[src/rtl/fu_arith_pkg.sv]
// Shared definitions for the pipelined A64 integer add/sub functional unit.
// Latency: n/a (types, constants and a pure decode function only).
// Backpressure: n/a.
package fu_arith_pkg;

    // Primary opcode byte inst[31:24]
    localparam logic [7:0] OPC_ADD_IMM  = 8'b10010001;
    localparam logic [7:0] OPC_ADDS_IMM = 8'b10110001;
    localparam logic [7:0] OPC_SUB_IMM  = 8'b11010001;
    localparam logic [7:0] OPC_SUBS_IMM = 8'b11110001;
    localparam logic [7:0] OPC_ADD_REG  = 8'b10001011;
    localparam logic [7:0] OPC_ADDS_REG = 8'b10101011;
    localparam logic [7:0] OPC_SUB_REG  = 8'b11001011;
    localparam logic [7:0] OPC_SUBS_REG = 8'b11101011;

    typedef enum logic [2:0] {ADD, ADDS, SUB, SUBS, INVALID} arith_op_e;

    // Bit positions of the flags inside result word [2]
    localparam int FLAG_N = 3;
    localparam int FLAG_Z = 2;
    localparam int FLAG_C = 1;
    localparam int FLAG_V = 0;

    function automatic arith_op_e decode_op(input logic [7:0] opc);
        case (opc)
            OPC_ADD_IMM,  OPC_ADD_REG:  decode_op = ADD;
            OPC_ADDS_IMM, OPC_ADDS_REG: decode_op = ADDS;
            OPC_SUB_IMM,  OPC_SUB_REG:  decode_op = SUB;
            OPC_SUBS_IMM, OPC_SUBS_REG: decode_op = SUBS;
            default:                    decode_op = INVALID;
        endcase
    endfunction

endpackage

[src/rtl/fu_arith_stage.sv]
// One pipeline slot: payload register plus valid bit with load/hold/clear.
// Latency: 1 cycle from d_* to q_* when load_en is high.
// Backpressure: holds contents while load_en is low; clr/rst empty the slot.
// Ports: clk, rst (sync, active high), clr (flush), load_en, d_vld/d_dat in,
//        q_vld/q_dat out.
module fu_arith_stage #(
    parameter int W = 8
) (
    input  logic         clk,
    input  logic         rst,
    input  logic         clr,
    input  logic         load_en,
    input  logic         d_vld,
    input  logic [W-1:0] d_dat,
    output logic         q_vld,
    output logic [W-1:0] q_dat
);

    always_ff @(posedge clk) begin
        if (rst || clr) begin
            q_vld <= 1'b0;
        end else if (load_en) begin
            q_vld <= d_vld;
        end
    end

    // Payload only changes when something real arrives; bubbles leave it untouched.
    always_ff @(posedge clk) begin
        if (load_en && d_vld) begin
            q_dat <= d_dat;
        end
    end

endmodule

[src/rtl/fu_arith_pipe.sv]
// Pipelined A64 64-bit ADD/ADDS/SUB/SUBS (CMP/CMN), imm and reg forms.
// Latency: STAGES cycles issue-to-output; compute in stage 0, rest are delay slots.
// Backpressure: valid/ready toward writeback; bubbles collapse, full pipe holds.
// Ports: clk, rst (sync active-high), flush; issue side inst_valid/fu_ready/inst/
//        inst_id/op/out_prn/out_prn_valid; result side fu_out_valid/fu_out_ready/
//        fu_out_inst_id/fu_out_prn/fu_out_prn_valid/fu_out_data/fu_out_data_valid.
// Build option: define FU_ARITH_SHIFT_EN to honour LSL/LSR/ASR on register forms;
//        without it, register forms with a nonzero shift amount are invalid.
module fu_arith_pipe
    import fu_arith_pkg::*;
#(
    parameter int XLEN   = 64,
    parameter int STAGES = 1,
    parameter int ID_W   = 6,
    parameter int PRN_W  = 7
) (
    input  logic                        clk,
    input  logic                        rst,
    input  logic                        flush,
    input  logic                        inst_valid,
    output logic                        fu_ready,
    input  logic [31:0]                 inst,
    input  logic [ID_W-1:0]             inst_id,
    input  logic [1:0][XLEN-1:0]        op,
    input  logic [2:0][PRN_W-1:0]       out_prn,
    input  logic [2:0]                  out_prn_valid,
    output logic                        fu_out_valid,
    input  logic                        fu_out_ready,
    output logic [ID_W-1:0]             fu_out_inst_id,
    output logic [2:0][PRN_W-1:0]       fu_out_prn,
    output logic [2:0]                  fu_out_prn_valid,
    output logic [2:0][XLEN-1:0]        fu_out_data,
    output logic [2:0]                  fu_out_data_valid
);

    typedef struct packed {
        logic [ID_W-1:0]       id;
        logic [2:0][PRN_W-1:0] prn;
        logic [2:0]            prn_valid;
        logic [2:0][XLEN-1:0]  data;
        logic [2:0]            data_valid;
    } payload_t;

    localparam int PW = $bits(payload_t);

    // ------------------------------------------------------------------
    // Stage 0 compute
    // ------------------------------------------------------------------
    arith_op_e       aop;
    logic            is_imm;
    logic            is_sub;
    logic            set_flags;
    logic            enc_ok;
    logic [5:0]      shamt;
    logic [XLEN-1:0] a;
    logic [XLEN-1:0] b;
    logic [XLEN-1:0] b_eff;
    logic [XLEN:0]   sum;
    logic [XLEN-1:0] s;
    logic [XLEN-1:0] flags;
    payload_t        p0;

    always_comb begin
        aop       = decode_op(inst[31:24]);
        is_imm    = inst[31:24] inside {OPC_ADD_IMM, OPC_ADDS_IMM, OPC_SUB_IMM, OPC_SUBS_IMM};
        is_sub    = (aop == SUB) || (aop == SUBS);
        set_flags = (aop == ADDS) || (aop == SUBS);
        enc_ok    = (aop != INVALID);
        shamt     = inst[15:10];
        a         = op[0];
        b         = op[1];

        if (is_imm) begin
            b = XLEN'(inst[21:10]);
            if (inst[22]) begin
                b = b << 12;
            end
        end else begin
            if (inst[21]) begin
                enc_ok = 1'b0;
            end
`ifdef FU_ARITH_SHIFT_EN
            case (inst[23:22])
                2'b00:   b = op[1] << shamt;
                2'b01:   b = op[1] >> shamt;
                2'b10:   b = $signed(op[1]) >>> shamt;
                default: enc_ok = 1'b0;
            endcase
`else
            if (shamt != 6'd0) begin
                enc_ok = 1'b0;
            end
`endif
        end

        // Subtract as a + ~b + 1 so the carry out is NOT borrow
        b_eff = is_sub ? ~b : b;
        sum   = {1'b0, a} + {1'b0, b_eff} + {{XLEN{1'b0}}, is_sub};
        s     = sum[XLEN-1:0];

        flags         = '0;
        flags[FLAG_N] = s[XLEN-1];
        flags[FLAG_Z] = (s == '0);
        flags[FLAG_C] = sum[XLEN];
        flags[FLAG_V] = (a[XLEN-1] == b_eff[XLEN-1]) && (s[XLEN-1] != a[XLEN-1]);

        p0                = '0;
        p0.id             = inst_id;
        p0.prn            = out_prn;
        p0.prn_valid      = out_prn_valid;
        p0.data[0]        = s;
        p0.data[2]        = flags;
        // Rd=31 on a flag-setting op is CMP/CMN: only the flags are written
        p0.data_valid[0]  = enc_ok && !(set_flags && (inst[4:0] == 5'b11111));
        p0.data_valid[2]  = enc_ok && set_flags;
    end

    // Rn field is implied by op[0]; shift type high bit only matters with shifts enabled
`ifdef FU_ARITH_SHIFT_EN
    logic unused_inst_bits;
    assign unused_inst_bits = ^inst[9:5];
`else
    logic unused_inst_bits;
    assign unused_inst_bits = ^{inst[23], inst[9:5]};
`endif

    // ------------------------------------------------------------------
    // Pipeline slots
    // ------------------------------------------------------------------
    logic [STAGES-1:0] stg_vld;
    logic [STAGES-1:0] stg_en;
    logic [PW-1:0]     stg_dat [STAGES];

    // A slot may load when it, or any slot downstream of it, has room,
    // or the output is being taken this cycle.
    always_comb begin
        stg_en = '0;
        for (int k = 0; k < STAGES; k++) begin
            stg_en[k] = fu_out_ready;
            for (int j = k; j < STAGES; j++) begin
                if (!stg_vld[j]) begin
                    stg_en[k] = 1'b1;
                end
            end
        end
    end

    for (genvar k = 0; k < STAGES; k++) begin : g_stage
        logic          d_vld;
        logic [PW-1:0] d_dat;

        if (k == 0) begin : g_head
            assign d_vld = inst_valid;
            assign d_dat = p0;
        end else begin : g_tail
            assign d_vld = stg_vld[k-1];
            assign d_dat = stg_dat[k-1];
        end

        fu_arith_stage #(
            .W(PW)
        ) u_stage (
            .clk    (clk),
            .rst    (rst),
            .clr    (flush),
            .load_en(stg_en[k]),
            .d_vld  (d_vld),
            .d_dat  (d_dat),
            .q_vld  (stg_vld[k]),
            .q_dat  (stg_dat[k])
        );
    end

    // ------------------------------------------------------------------
    // Outputs from the last slot
    // ------------------------------------------------------------------
    payload_t po;
    assign po = stg_dat[STAGES-1];

    assign fu_ready          = stg_en[0];
    assign fu_out_valid      = stg_vld[STAGES-1];
    assign fu_out_inst_id    = po.id;
    assign fu_out_prn        = po.prn;
    assign fu_out_data       = po.data;
    // Payload is not reset, so qualifiers are masked while the slot is empty
    assign fu_out_prn_valid  = fu_out_valid ? po.prn_valid  : 3'b000;
    assign fu_out_data_valid = fu_out_valid ? po.data_valid : 3'b000;

endmodule

[config.mk]
export PLATFORM = ihp-sg13g2
export DESIGN_NAME = fu_arith_pipe
export DESIGN_NICKNAME = d
export VERILOG_FILES = /design/src/rtl/fu_arith_pkg.sv /design/src/rtl/fu_arith_stage.sv /design/src/rtl/fu_arith_pipe.sv
export SDC_FILE = /design/constraint.sdc
export NUM_CORES = 1
export LEC_CHECK = 0
export CORE_MARGIN = 35
export CORE_UTILIZATION = 48
export CTS_CLUSTER_SIZE = 7
export DETAILED_ROUTE_END_ITERATION = 10
export DONT_BUFFER_PORTS = 1
export GPL_TIMING_DRIVEN = 0
export PLACE_DENSITY = 0.65
export REMOVE_ABC_BUFFERS = 1
export SLEW_MARGIN = 0
export SYNTH_ARGS = -nofsm -noshare
export SYNTH_HDL_FRONTEND = slang
export SYNTH_SLANG_ARGS = --single-unit
[constraint.sdc]
create_clock -name clk -period 3.9 [get_ports clk]
set_input_delay 0.78 -clock clk [delete_from_list [all_inputs] [get_ports clk]]
set_output_delay 0.78 -clock clk [all_outputs]
set_load 0.005 [all_outputs]
==> run metrics, run 1 <==
yosys warns=1; clk_skew=0.00728 ns; failing checks=fanout limit, setup timing; Die X=316 um; antenna-violating nets left=0; Metal3 WL=41.3 mm; TritonCTS clock tree=done; vias per cell=6.66; Starting Density=48.9%; Yosys top cell by area=dfrbpq_1; Routed WL=88.7 mm; post-synthesis compound-gate area fraction=20.7%; area post-placement=27400 um2; simple-gate share of the synthesized area=24.6%; Primary FF master, synth=dfrbpq_1; Synth top area share=16.9%; multiplexer fraction of the synthesized cell area=8.24%; Iteration-0 DRC Markers=1226; required time of the critical path=4.09 ns; number of synthesized register bits=100; Final Net Count=2730; register area share after synthesis=16.9%; CP max stage cell=nand4_1; clock sink count=100; WS Path Type=primary input to flip-flop; Yosys cell types=39; final period utilization=112%; CTS Buf Count=17; Crit Path Max Fanout=6; Layout Cells excl Fill=2545; RSZ-0062 raised after global routing=yes; vias in the first global route=16000; Clock Path Buffers=2; Min Hold Slack=0.311 ns; initial antenna violation count=0; most common cell in the netlist=buf_1; post-route cell area=30400 um2; Util after Layout=51.2%; area delta synth->final=4.84%; root buffer cell=buf_8; layout cell share with drive strength beyond 1=6.52%; first-pass GRT wire length=126 mm; placed wire-length estimate=71.8 mm; Crit path buffers/inverters=9; WL per Instance=34.9 um; H-tree levels=4; port bufs=0; TAP cells=0; io pins=422; max-fanout violation count=1; mean post-synth cell area=11.6 um2; type of origin of the critical path=primary input; DRC errors left=0; worst slew pin tran=0.407 ns; Metal4 WL=5.43 mm; DR vias=16900; placed insts=2352; max-slew headroom at the worst pin=83.8%; DIE HEIGHT=316 um; post-synth design cell area=29000 um2; Skew-Pair Late Insertion Delay=0.31 ns; Site Rows=64; Pre-Repair DR Iteration Count=4; critical path arrival=4.57 ns; CP max stage delay=0.26 ns; wl on Metal2=41.9 mm; xor/xnor share of the synthesized area=13.0%; maxcap violations=0; clock transition at the registers of the reported paths=0.03 ns; global route total overflow=0; largest net degree at the start of global routing=30; crit path time final=4.38 ns; largest family of logic cells by synthesized area=simple AND/OR/NAND/NOR gates; die area=99700 um2; Setup crit end kind=flip-flop; Synth area leaders=dfrbpq_1 (17%), xnor2_1 (11%), buf_1 (11%); final hold vios=0; Slew Viols, Final=0; final worst slack=-0.483 ns; Final setup viols=8; worst hold-check path type=flip-flop to flip-flop; leakage=1940 nW; GPL Wtd Cong=0.627; synth cell count leaders=buf_1 (424), o21ai_1 (333), xnor2_1 (220); CP dominant cell by count=buf_16; status=finished, violations left; antenna cells=0; setup TNS after final layout=-1.91 ns; Peak supply drop=4.79 mV; Post-Syn Instances=2493; total core area=59300 um2; gr usage total=11.1%; fmax=228 MHz; Worst path top cell family by delay=simple AND/OR/NAND/NOR gates; power per cell area=129 nW/um2
==> cell type report <==
| cell class | count | area (um2) |
|---|---|---|
| Timing Repair Buffer | 315 | 3070 |
| Clock inverter | 12 | 65.3 |
| Multi-Input combinational cell | 1787 | 19500 |
| Inverter | 89 | 486 |
| Clock buffer | 17 | 749 |
| Sequential cell | 100 | 4900 |
| Tie cell | 225 | 1630 |
| Fill cell | 3594 | 28900 |
==> timing repair <==
item / 4_1_cts / 5_1_grt
hold buffers: 0 / 0
resized for setup: 168 / 21
setup endpoints to repair: 58 / 16
endpoints found under the hold margin: 0 / 0
pin swaps: 105 / 33
setup buffers: 148 / 34
==> through the flow <==
step           worst slack (ns)  total power [mW]
5_1_grt                  -0.655              4.09
3_3_place_gp              -7.64              2.77
2_1_floorplan             -3.53              2.48
6_report                 -0.483              3.91
4_1_cts                  -0.261              3.87
3_5_place_dp              -2.38              2.78
==> report_power, final <==
| group | switching [mW] | internal, mW | total (mW) |
|---|---|---|---|
| combinational | 0.618 | 0.504 | 1.12 |
| clock | 0.358 | 0.625 | 0.984 |
| sequential | 0.151 | 1.65 | 1.80 |
| total | 1.13 | 2.78 | 3.91 |
==> state kept, by name, summed over array words and instances, names as in the netlist <==
signal                 flops
g_stage.u_stage.q_dat     99
g_stage.u_stage.q_vld      1
==> tightest hold or removal path, cell delays in order, from the launching register on <==
cell and delay (ns):
dfrbpq_1 0.19, nand2_1 0.04, o21ai_1 0.04
==> kinds of logic (layout without fill, tap and decap cells) <==
group	count (synthesis)	after routing
and+or+nand+nor	792	792
AOI/OAI and AO/OA	608	608
buffers and inverters	604	433
xor gates and xnor gates	260	260
muxes	127	127
DFF	100	100
other	2	225
==> layout by cell type, fill, tap and decap left out, types with 12 or more instances in the layout <==
cell type,netlist,layout
o21ai_1,333,333
xnor2_1,220,220
buf_1,424,215
nand2_1,179,175
tielo,1,125
a21oi_1,132,122
mux2_1,121,119
nor2_1,121,116
inv_1,88,100
dfrbpq_1,100,100
tiehi,1,100
nor3_1,74,73
nand3_1,73,73
nand2b_1,69,69
a22oi_1,58,58
buf_2,44,49
and2_1,47,46
nor2b_1,47,45
a221oi_1,43,43
xor2_1,40,40
a21o_1,40,39
nand4_1,37,37
or2_1,36,35
buf_4,34,25
and3_1,24,24
nor4_1,31,23
buf_8,12,23
buf_16,1,20
and4_1,18,17
nand3b_1,12,12
a21oi_2,2,12
==> path summary, 6_finish.rpt <==
| check | startpoint | endpoint | slack [ns] | cells past startpoint |
|---|---|---|---|---|
| worst max-delay path | inst[26] | g_stage[0].u_stage.q_dat[133]$_DFFE_PP_ | -0.48 | 27 |
| worst min-delay path | g_stage[0].u_stage.q_dat[10]$_DFFE_PP_ | g_stage[0].u_stage.q_dat[10]$_DFFE_PP_ | 0.31 | 2 |
| worst max register to register | g_stage[0].u_stage.q_vld$_SDFFE_PP0P_ | g_stage[0].u_stage.q_dat[133]$_DFFE_PP_ | 1.05 | 13 |
| worst min register to register | g_stage[0].u_stage.q_dat[10]$_DFFE_PP_ | g_stage[0].u_stage.q_dat[10]$_DFFE_PP_ | 0.31 | 2 |
==> layer usage <==
layer / share of wire [%] / track usage [%] / up-vias
Metal2: 47 / 26.1 / 7940
Metal5: 0.13 / 0 / -
Metal1: - / - / 8180
Metal4: 6.1 / 0.667 / 17
Metal3: 47 / 18.5 / 808
Power figures use the tool's default switching activity.
==> inputs of run 2 (changes only) <==
SYNTH_HIERARCHICAL = 1   (was not set)
==> run metrics, run 2 <==
status=finished, violations left; failing checks=setup timing; most frequent cells in the layout=o21ai_1 (319), mux2_1 (274), buf_1 (237), dfrbpq_1 (226), tiehi (226); CTS Buf Count=42; vias in the first global route=18100; most common cell after layout, fill and taps aside=o21ai_1; Primary FF master, synth=dfrbpq_1; R2R cell count=8; initial antenna violation count=0; TAP cells=0; antenna cells=0; number of synthesized register bits=226; worst hold-check path type=flip-flop to flip-flop; wl on Metal2=48.1 mm; gr usage total=10.6%; largest net degree at the start of global routing=32; setup TNS after final layout=-1.39 ns; H-tree levels=3; Sw Ratio=22.4%; Yosys cell types=42; placed wire-length estimate=83.3 mm; post-synth design cell area=37100 um2; Metal4 WL=8.25 mm; Routed WL=104 mm; Reg area=11100 um2; Setup crit end kind=flip-flop; largest registers=g_stage.u_stage/q_dat x225, g_stage.u_stage/q_vld x1; # fillers=4189; first-pass GRT wire length=147 mm; RSZ-0062 raised after global routing=yes; Internal=6.08 mW; port bufs=0; Peak supply drop=3.14 mV; worst r2r src=g_stage[0].u_stage/q_vld$_SDFFE_PP0P_; worst setup path startpoint=inst[26]; DRC errors left=0; max-slew headroom at the worst pin=85.0%; final period utilization=108%; Min Hold Slack=0.326 ns; Clock Path Buffers=3; clock sink count=226; sequential power share=49.4%; Reg2Reg Capture Point=g_stage[0].u_stage/q_dat[64]$_DFFE_PP_; placed insts=2730; Yosys top cell by area=dfrbpq_1; vias per cell=6.63; maxcap violations=0; yosys warns=4; dpl ws=-1.76 ns; Die X=348 um; Iteration-0 DRC Markers=1799; register area share after synthesis=29.8%; fmax=236 MHz; Post-Syn Instances=2530; mean post-synth cell area=14.7 um2; final worst slack=-0.331 ns; type of origin of the critical path=primary input; Top reg by flops=g_stage.u_stage/q_dat; DR vias=19500; most common cell in the netlist=o21ai_1; critical path arrival=4.38 ns; required time of the critical path=4.05 ns; final hold vios=0; io pins=422; GPL Wtd Cong=0.615; antenna-violating nets left=0; leakage=2380 nW; clk_skew=0.0147 ns; Design Power=7.84 mW; Metal3 WL=47.7 mm; Crit Path Max Fanout=7; Skew-Pair Late Insertion Delay=0.28 ns; Synth area leaders=dfrbpq_1 (30%), mux2_1 (14%), xnor2_1 (8.1%); Layout Cells excl Fill=2941; max-fanout violation count=0; Critical Path End=g_stage[0].u_stage/q_dat[133]$_DFFE_PP_; Largest register FFs=225; die area=121000 um2; Site Rows=72; layout cell share with drive strength beyond 1=7.28%; worst slew pin tran=0.377 ns; area delta synth->final=12.1%; Final Net Count=3130; global route total overflow=0; Comb pwr share=16.2%; Clock power frac=34.3%; DIE HEIGHT=348 um; Pre-Repair DR Iteration Count=5; power per cell area=188 nW/um2; WS Path Type=primary input to flip-flop; root buffer cell=buf_16; total core area=75600 um2; WL per Instance=35.4 um; Sw Pwr=1.76 mW; clock transition at the registers of the reported paths=0.02 ns; R2R setup slack=1.68 ns; crit path time final=4.23 ns; area taken by multi-input logic gates=22100 um2; Starting Density=49.1%; Final setup viols=7; Slew Viols, Final=0; synth cell count leaders=o21ai_1 (319), mux2_1 (280), dfrbpq_1 (226); Synth top area share=29.8%; TritonCTS clock tree=done
## run 2: changes by cell type after synthesis, sizes merged, moves of 15 or more
| cell | before | now |
|---|---|---|
| buf | 515 | 323 |
| mux2 | 123 | 281 |
| dfrbpq | 100 | 226 |
| nand2 | 180 | 141 |
| nand3 | 73 | 112 |
| nor2 | 121 | 100 |
| or4 | 7 | 25 |
| a21oi | 134 | 149 |
## run 2: cell type report
cell class	count	share of cell area (%)
Inverter	78	1.02
Clock buffer	50	5.44
Timing Repair Buffer	335	7.80
Multi-Input combinational cell	1901	53.0
Tie cell	351	6.11
Sequential cell	226	26.6
## run 2: power groups by stage
| stage | Sequential (mW) | Combinational, mW | Clock, mW |
|---|---|---|---|
| global placement | 3.91 | 1.22 | 0 |
| detailed placement | 3.93 | 1.10 | 0 |
| finish | 3.88 | 1.27 | 2.69 |
| floorplan | 3.71 | 0.976 | 0 |
| CTS | 3.91 | 1.21 | 2.70 |
| global route | 3.93 | 1.39 | 2.79 |
## run 2: critical path, stage by stage
cell	delay [ns]
nand3b_1	0.13
buf_4	0.12
nor3_2	0.10
buf_8	0.11
buf_8	0.09
buf_8	0.08
mux2_2	0.21
a22oi_1	0.09
buf_2	0.14
a221oi_1	0.10
or4_1	0.29
o21ai_1	0.13
a22oi_1	0.14
or2_2	0.18
buf_8	0.09
buf_1	0.07
o21ai_1	0.15
buf_1	0.11
buf_1	0.08
o21ai_1	0.07
xor2_1	0.15
nor4_1	0.18
nand2b_1	0.18
or4_1	0.21
nor4_2	0.10
and4_1	0.19
mux2_1	0.09
## run 2: how the worst min path moves through the flow
stage                                         endpoint                                     from  slack [ns]  depth (start not counted)
2_1_floorplan    g_stage[0].u_stage/q_dat[0]$_DFFE_PP_    g_stage[0].u_stage/q_dat[0]$_DFFE_PP_        0.30                          1
3_3_place_gp   g_stage[0].u_stage/q_dat[197]$_DFFE_PP_  g_stage[0].u_stage/q_dat[197]$_DFFE_PP_        0.31                          1
3_5_place_dp   g_stage[0].u_stage/q_dat[196]$_DFFE_PP_  g_stage[0].u_stage/q_dat[196]$_DFFE_PP_        0.32                          1
4_1_cts        g_stage[0].u_stage/q_dat[196]$_DFFE_PP_  g_stage[0].u_stage/q_dat[196]$_DFFE_PP_        0.33                          1
5_1_grt          g_stage[0].u_stage/q_dat[0]$_DFFE_PP_    g_stage[0].u_stage/q_dat[0]$_DFFE_PP_        0.33                          1
6_report         g_stage[0].u_stage/q_dat[0]$_DFFE_PP_    g_stage[0].u_stage/q_dat[0]$_DFFE_PP_        0.33                          1
## run 2: cells by family (layout without fill, tap and decap cells)
logic type	count (synthesis)	after routing	synth area share, %
AO/OA/AOI/OAI	607	607	16.3
XOR/XNOR	240	240	9.38
flip-flops	226	226	29.8
AND/OR/NAND/NOR	770	770	19.3
multiplexers	284	284	14.0
other	2	351	0.0391
buffers and inverters	401	463	11.2
## run 2: timing repair
item                                   4_1_cts  5_1_grt
setup buffers                              117       51
endpoints found under the hold margin        0        0
gates resized for setup                    147       42
setup endpoints to repair                   49       14
hold buffers                                 0        0
pin swaps                                   79       64
## run 2: stage by stage
step / util [%] / area, um2
2_1_floorplan: - / 35900
3_3_place_gp: 47.5 / 35900
3_5_place_dp: 49.2 / 37200
4_1_cts: 54.3 / 41100
5_1_grt: 55.1 / 41700
6_report: 55.1 / 41700
## run 2: metal layers
layer   part of all wire [%]  track usage [%]
Metal5                 0.058                0
Metal4                   7.9             1.16
Metal3                    46             17.3
Metal2                    46             24.6
==> inputs of run 3 (changes only) <==
CORE_UTILIZATION = 30   (was 48)
PLACE_DENSITY = 0.44   (was 0.65)
==> run metrics, run 3 (same netlist as run 2, synthesis figures left out) <==
Site Rows=92; Final setup viols=10; Skew-Pair Late Insertion Delay=0.28 ns; worst hold-check path type=flip-flop to flip-flop; Sw Ratio=22.8%; Starting Density=30.4%; first-pass GRT wire length=157 mm; CP max stage cell=or4_1; area delta synth->final=12.8%; port bufs=0; max-fanout violation count=0; Clock Path Buffers=3; Internal=6.07 mW; type of origin of the critical path=primary input; TritonCTS clock tree=done; antenna-violating nets left=0; critical path arrival=4.57 ns; root buffer cell=buf_16; Top reg by flops=g_stage.u_stage/q_dat; final hold vios=0; Iteration-0 DRC Markers=1346; worst slew pin tran=0.360 ns; Comb pwr share=16.3%; vias per cell=6.43; initial antenna violation count=0; clk_skew=0.00492 ns; maxcap violations=0; Design Power=7.87 mW; global route total overflow=0; largest net degree at the start of global routing=32; Die X=422 um; area post-placement=37200 um2; Clock power frac=34.2%; DRC errors left=0; status=finished, violations left; placed wire-length estimate=93.1 mm; vias in the first global route=18200; sequential power share=49.5%; GPL Wtd Cong=0.587; total core area=122000 um2; DIE HEIGHT=422 um; Crit Path Max Fanout=5; placed insts=2727; failing checks=setup timing; die area=178000 um2; WS Path Type=primary input to flip-flop; DR vias=18900; most common cell after layout, fill and taps aside=o21ai_1; leakage=5230 nW; largest registers=g_stage.u_stage/q_dat x225, g_stage.u_stage/q_vld x1; CP dominant cell by count=buf_16; required time of the critical path=4.06 ns; Slew Viols, Final=0; CTS Buf Count=42; Util after Layout=34.2%; gr usage total=7.90%; Worst path top cell family by delay=simple AND/OR/NAND/NOR gates; Routed WL=113 mm; Setup crit end kind=flip-flop; max-slew headroom at the worst pin=85.6%; final worst slack=-0.506 ns; TAP cells=0; power per cell area=188 nW/um2; antenna cells=0; Sw Pwr=1.79 mW; post-route cell area=41900 um2; io pins=422; setup TNS after final layout=-1.91 ns; final period utilization=113%; Pre-Repair DR Iteration Count=5; Final Net Count=3127; WL per Instance=38.6 um; Crit path buffers/inverters=11; RSZ-0062 raised after global routing=yes; H-tree levels=3; Largest register FFs=225; Layout Cells excl Fill=2939; Peak supply drop=4.27 mV; layout cell share with drive strength beyond 1=8.03%; most frequent cells in the layout=o21ai_1 (319), mux2_1 (276), dfrbpq_1 (226), tiehi (226), xnor2_1 (208); crit path time final=4.41 ns; fmax=227 MHz; CP max stage delay=0.24 ns; clock sink count=226; clock transition at the registers of the reported paths=0.02 ns
run 3: worst paths after layout:
check / to / depth (start not counted) / slack (ns) / startpoint
worst max-delay path: g_stage[0].u_stage/q_dat[133]$_DFFE_PP_ / 30 / -0.51 / inst[25]
worst max register to register: g_stage[0].u_stage/q_dat[218]$_DFFE_PP_ / 8 / 1.79 / g_stage[0].u_stage/q_vld$_SDFFE_PP0P_
worst min register to register: g_stage[0].u_stage/q_dat[195]$_DFFE_PP_ / 1 / 0.32 / g_stage[0].u_stage/q_dat[195]$_DFFE_PP_
worst min-delay path: g_stage[0].u_stage/q_dat[195]$_DFFE_PP_ / 1 / 0.32 / g_stage[0].u_stage/q_dat[195]$_DFFE_PP_
run 3: what timing repair did:
action,4_1_cts,5_1_grt
gates resized for setup,176,35
pin swaps,87,57
hold buffers,0,0
setup endpoints to repair,62,16
setup buffers,128,45
run 3: layer usage:
layer	routed length (um)	track usage, %	vias to the layer above
Metal3	53600	13.4	633
Metal5	84	0	-
Metal1	-	-	9435
Metal2	55900	18.4	8802
Metal4	3780	0.291	15
run 3: layout make-up:
cell class	instances	area, um2
clock buffers	50	2250
fillers	8089	80500
flip-flops and latches	226	11100
multi-input cells	1901	22100
repair buffers	332	3520
clock inverters	1	7.26
inverters	78	426
tie cells	351	2550
run 3: power by group through the flow:
stage                     combinational, mW  clock, mW  sequential, mW
after floorplan                       0.976          0            3.71
after global placement                 1.28          0            3.95
after detailed placement               1.14          0            3.96
after CTS                              1.25       2.73            3.94
after global routing                   1.42       2.83            3.97
final                                  1.28       2.69            3.89
run 3: stage by stage:
step	hold WS [ns]	worst slack (ns)
final	0.318	-0.506
after global routing	0.329	-0.663
after CTS	0.322	-0.412
after detailed placement	0.312	-2.62
after global placement	0.313	-8.48
after floorplan	0.299	-4.15
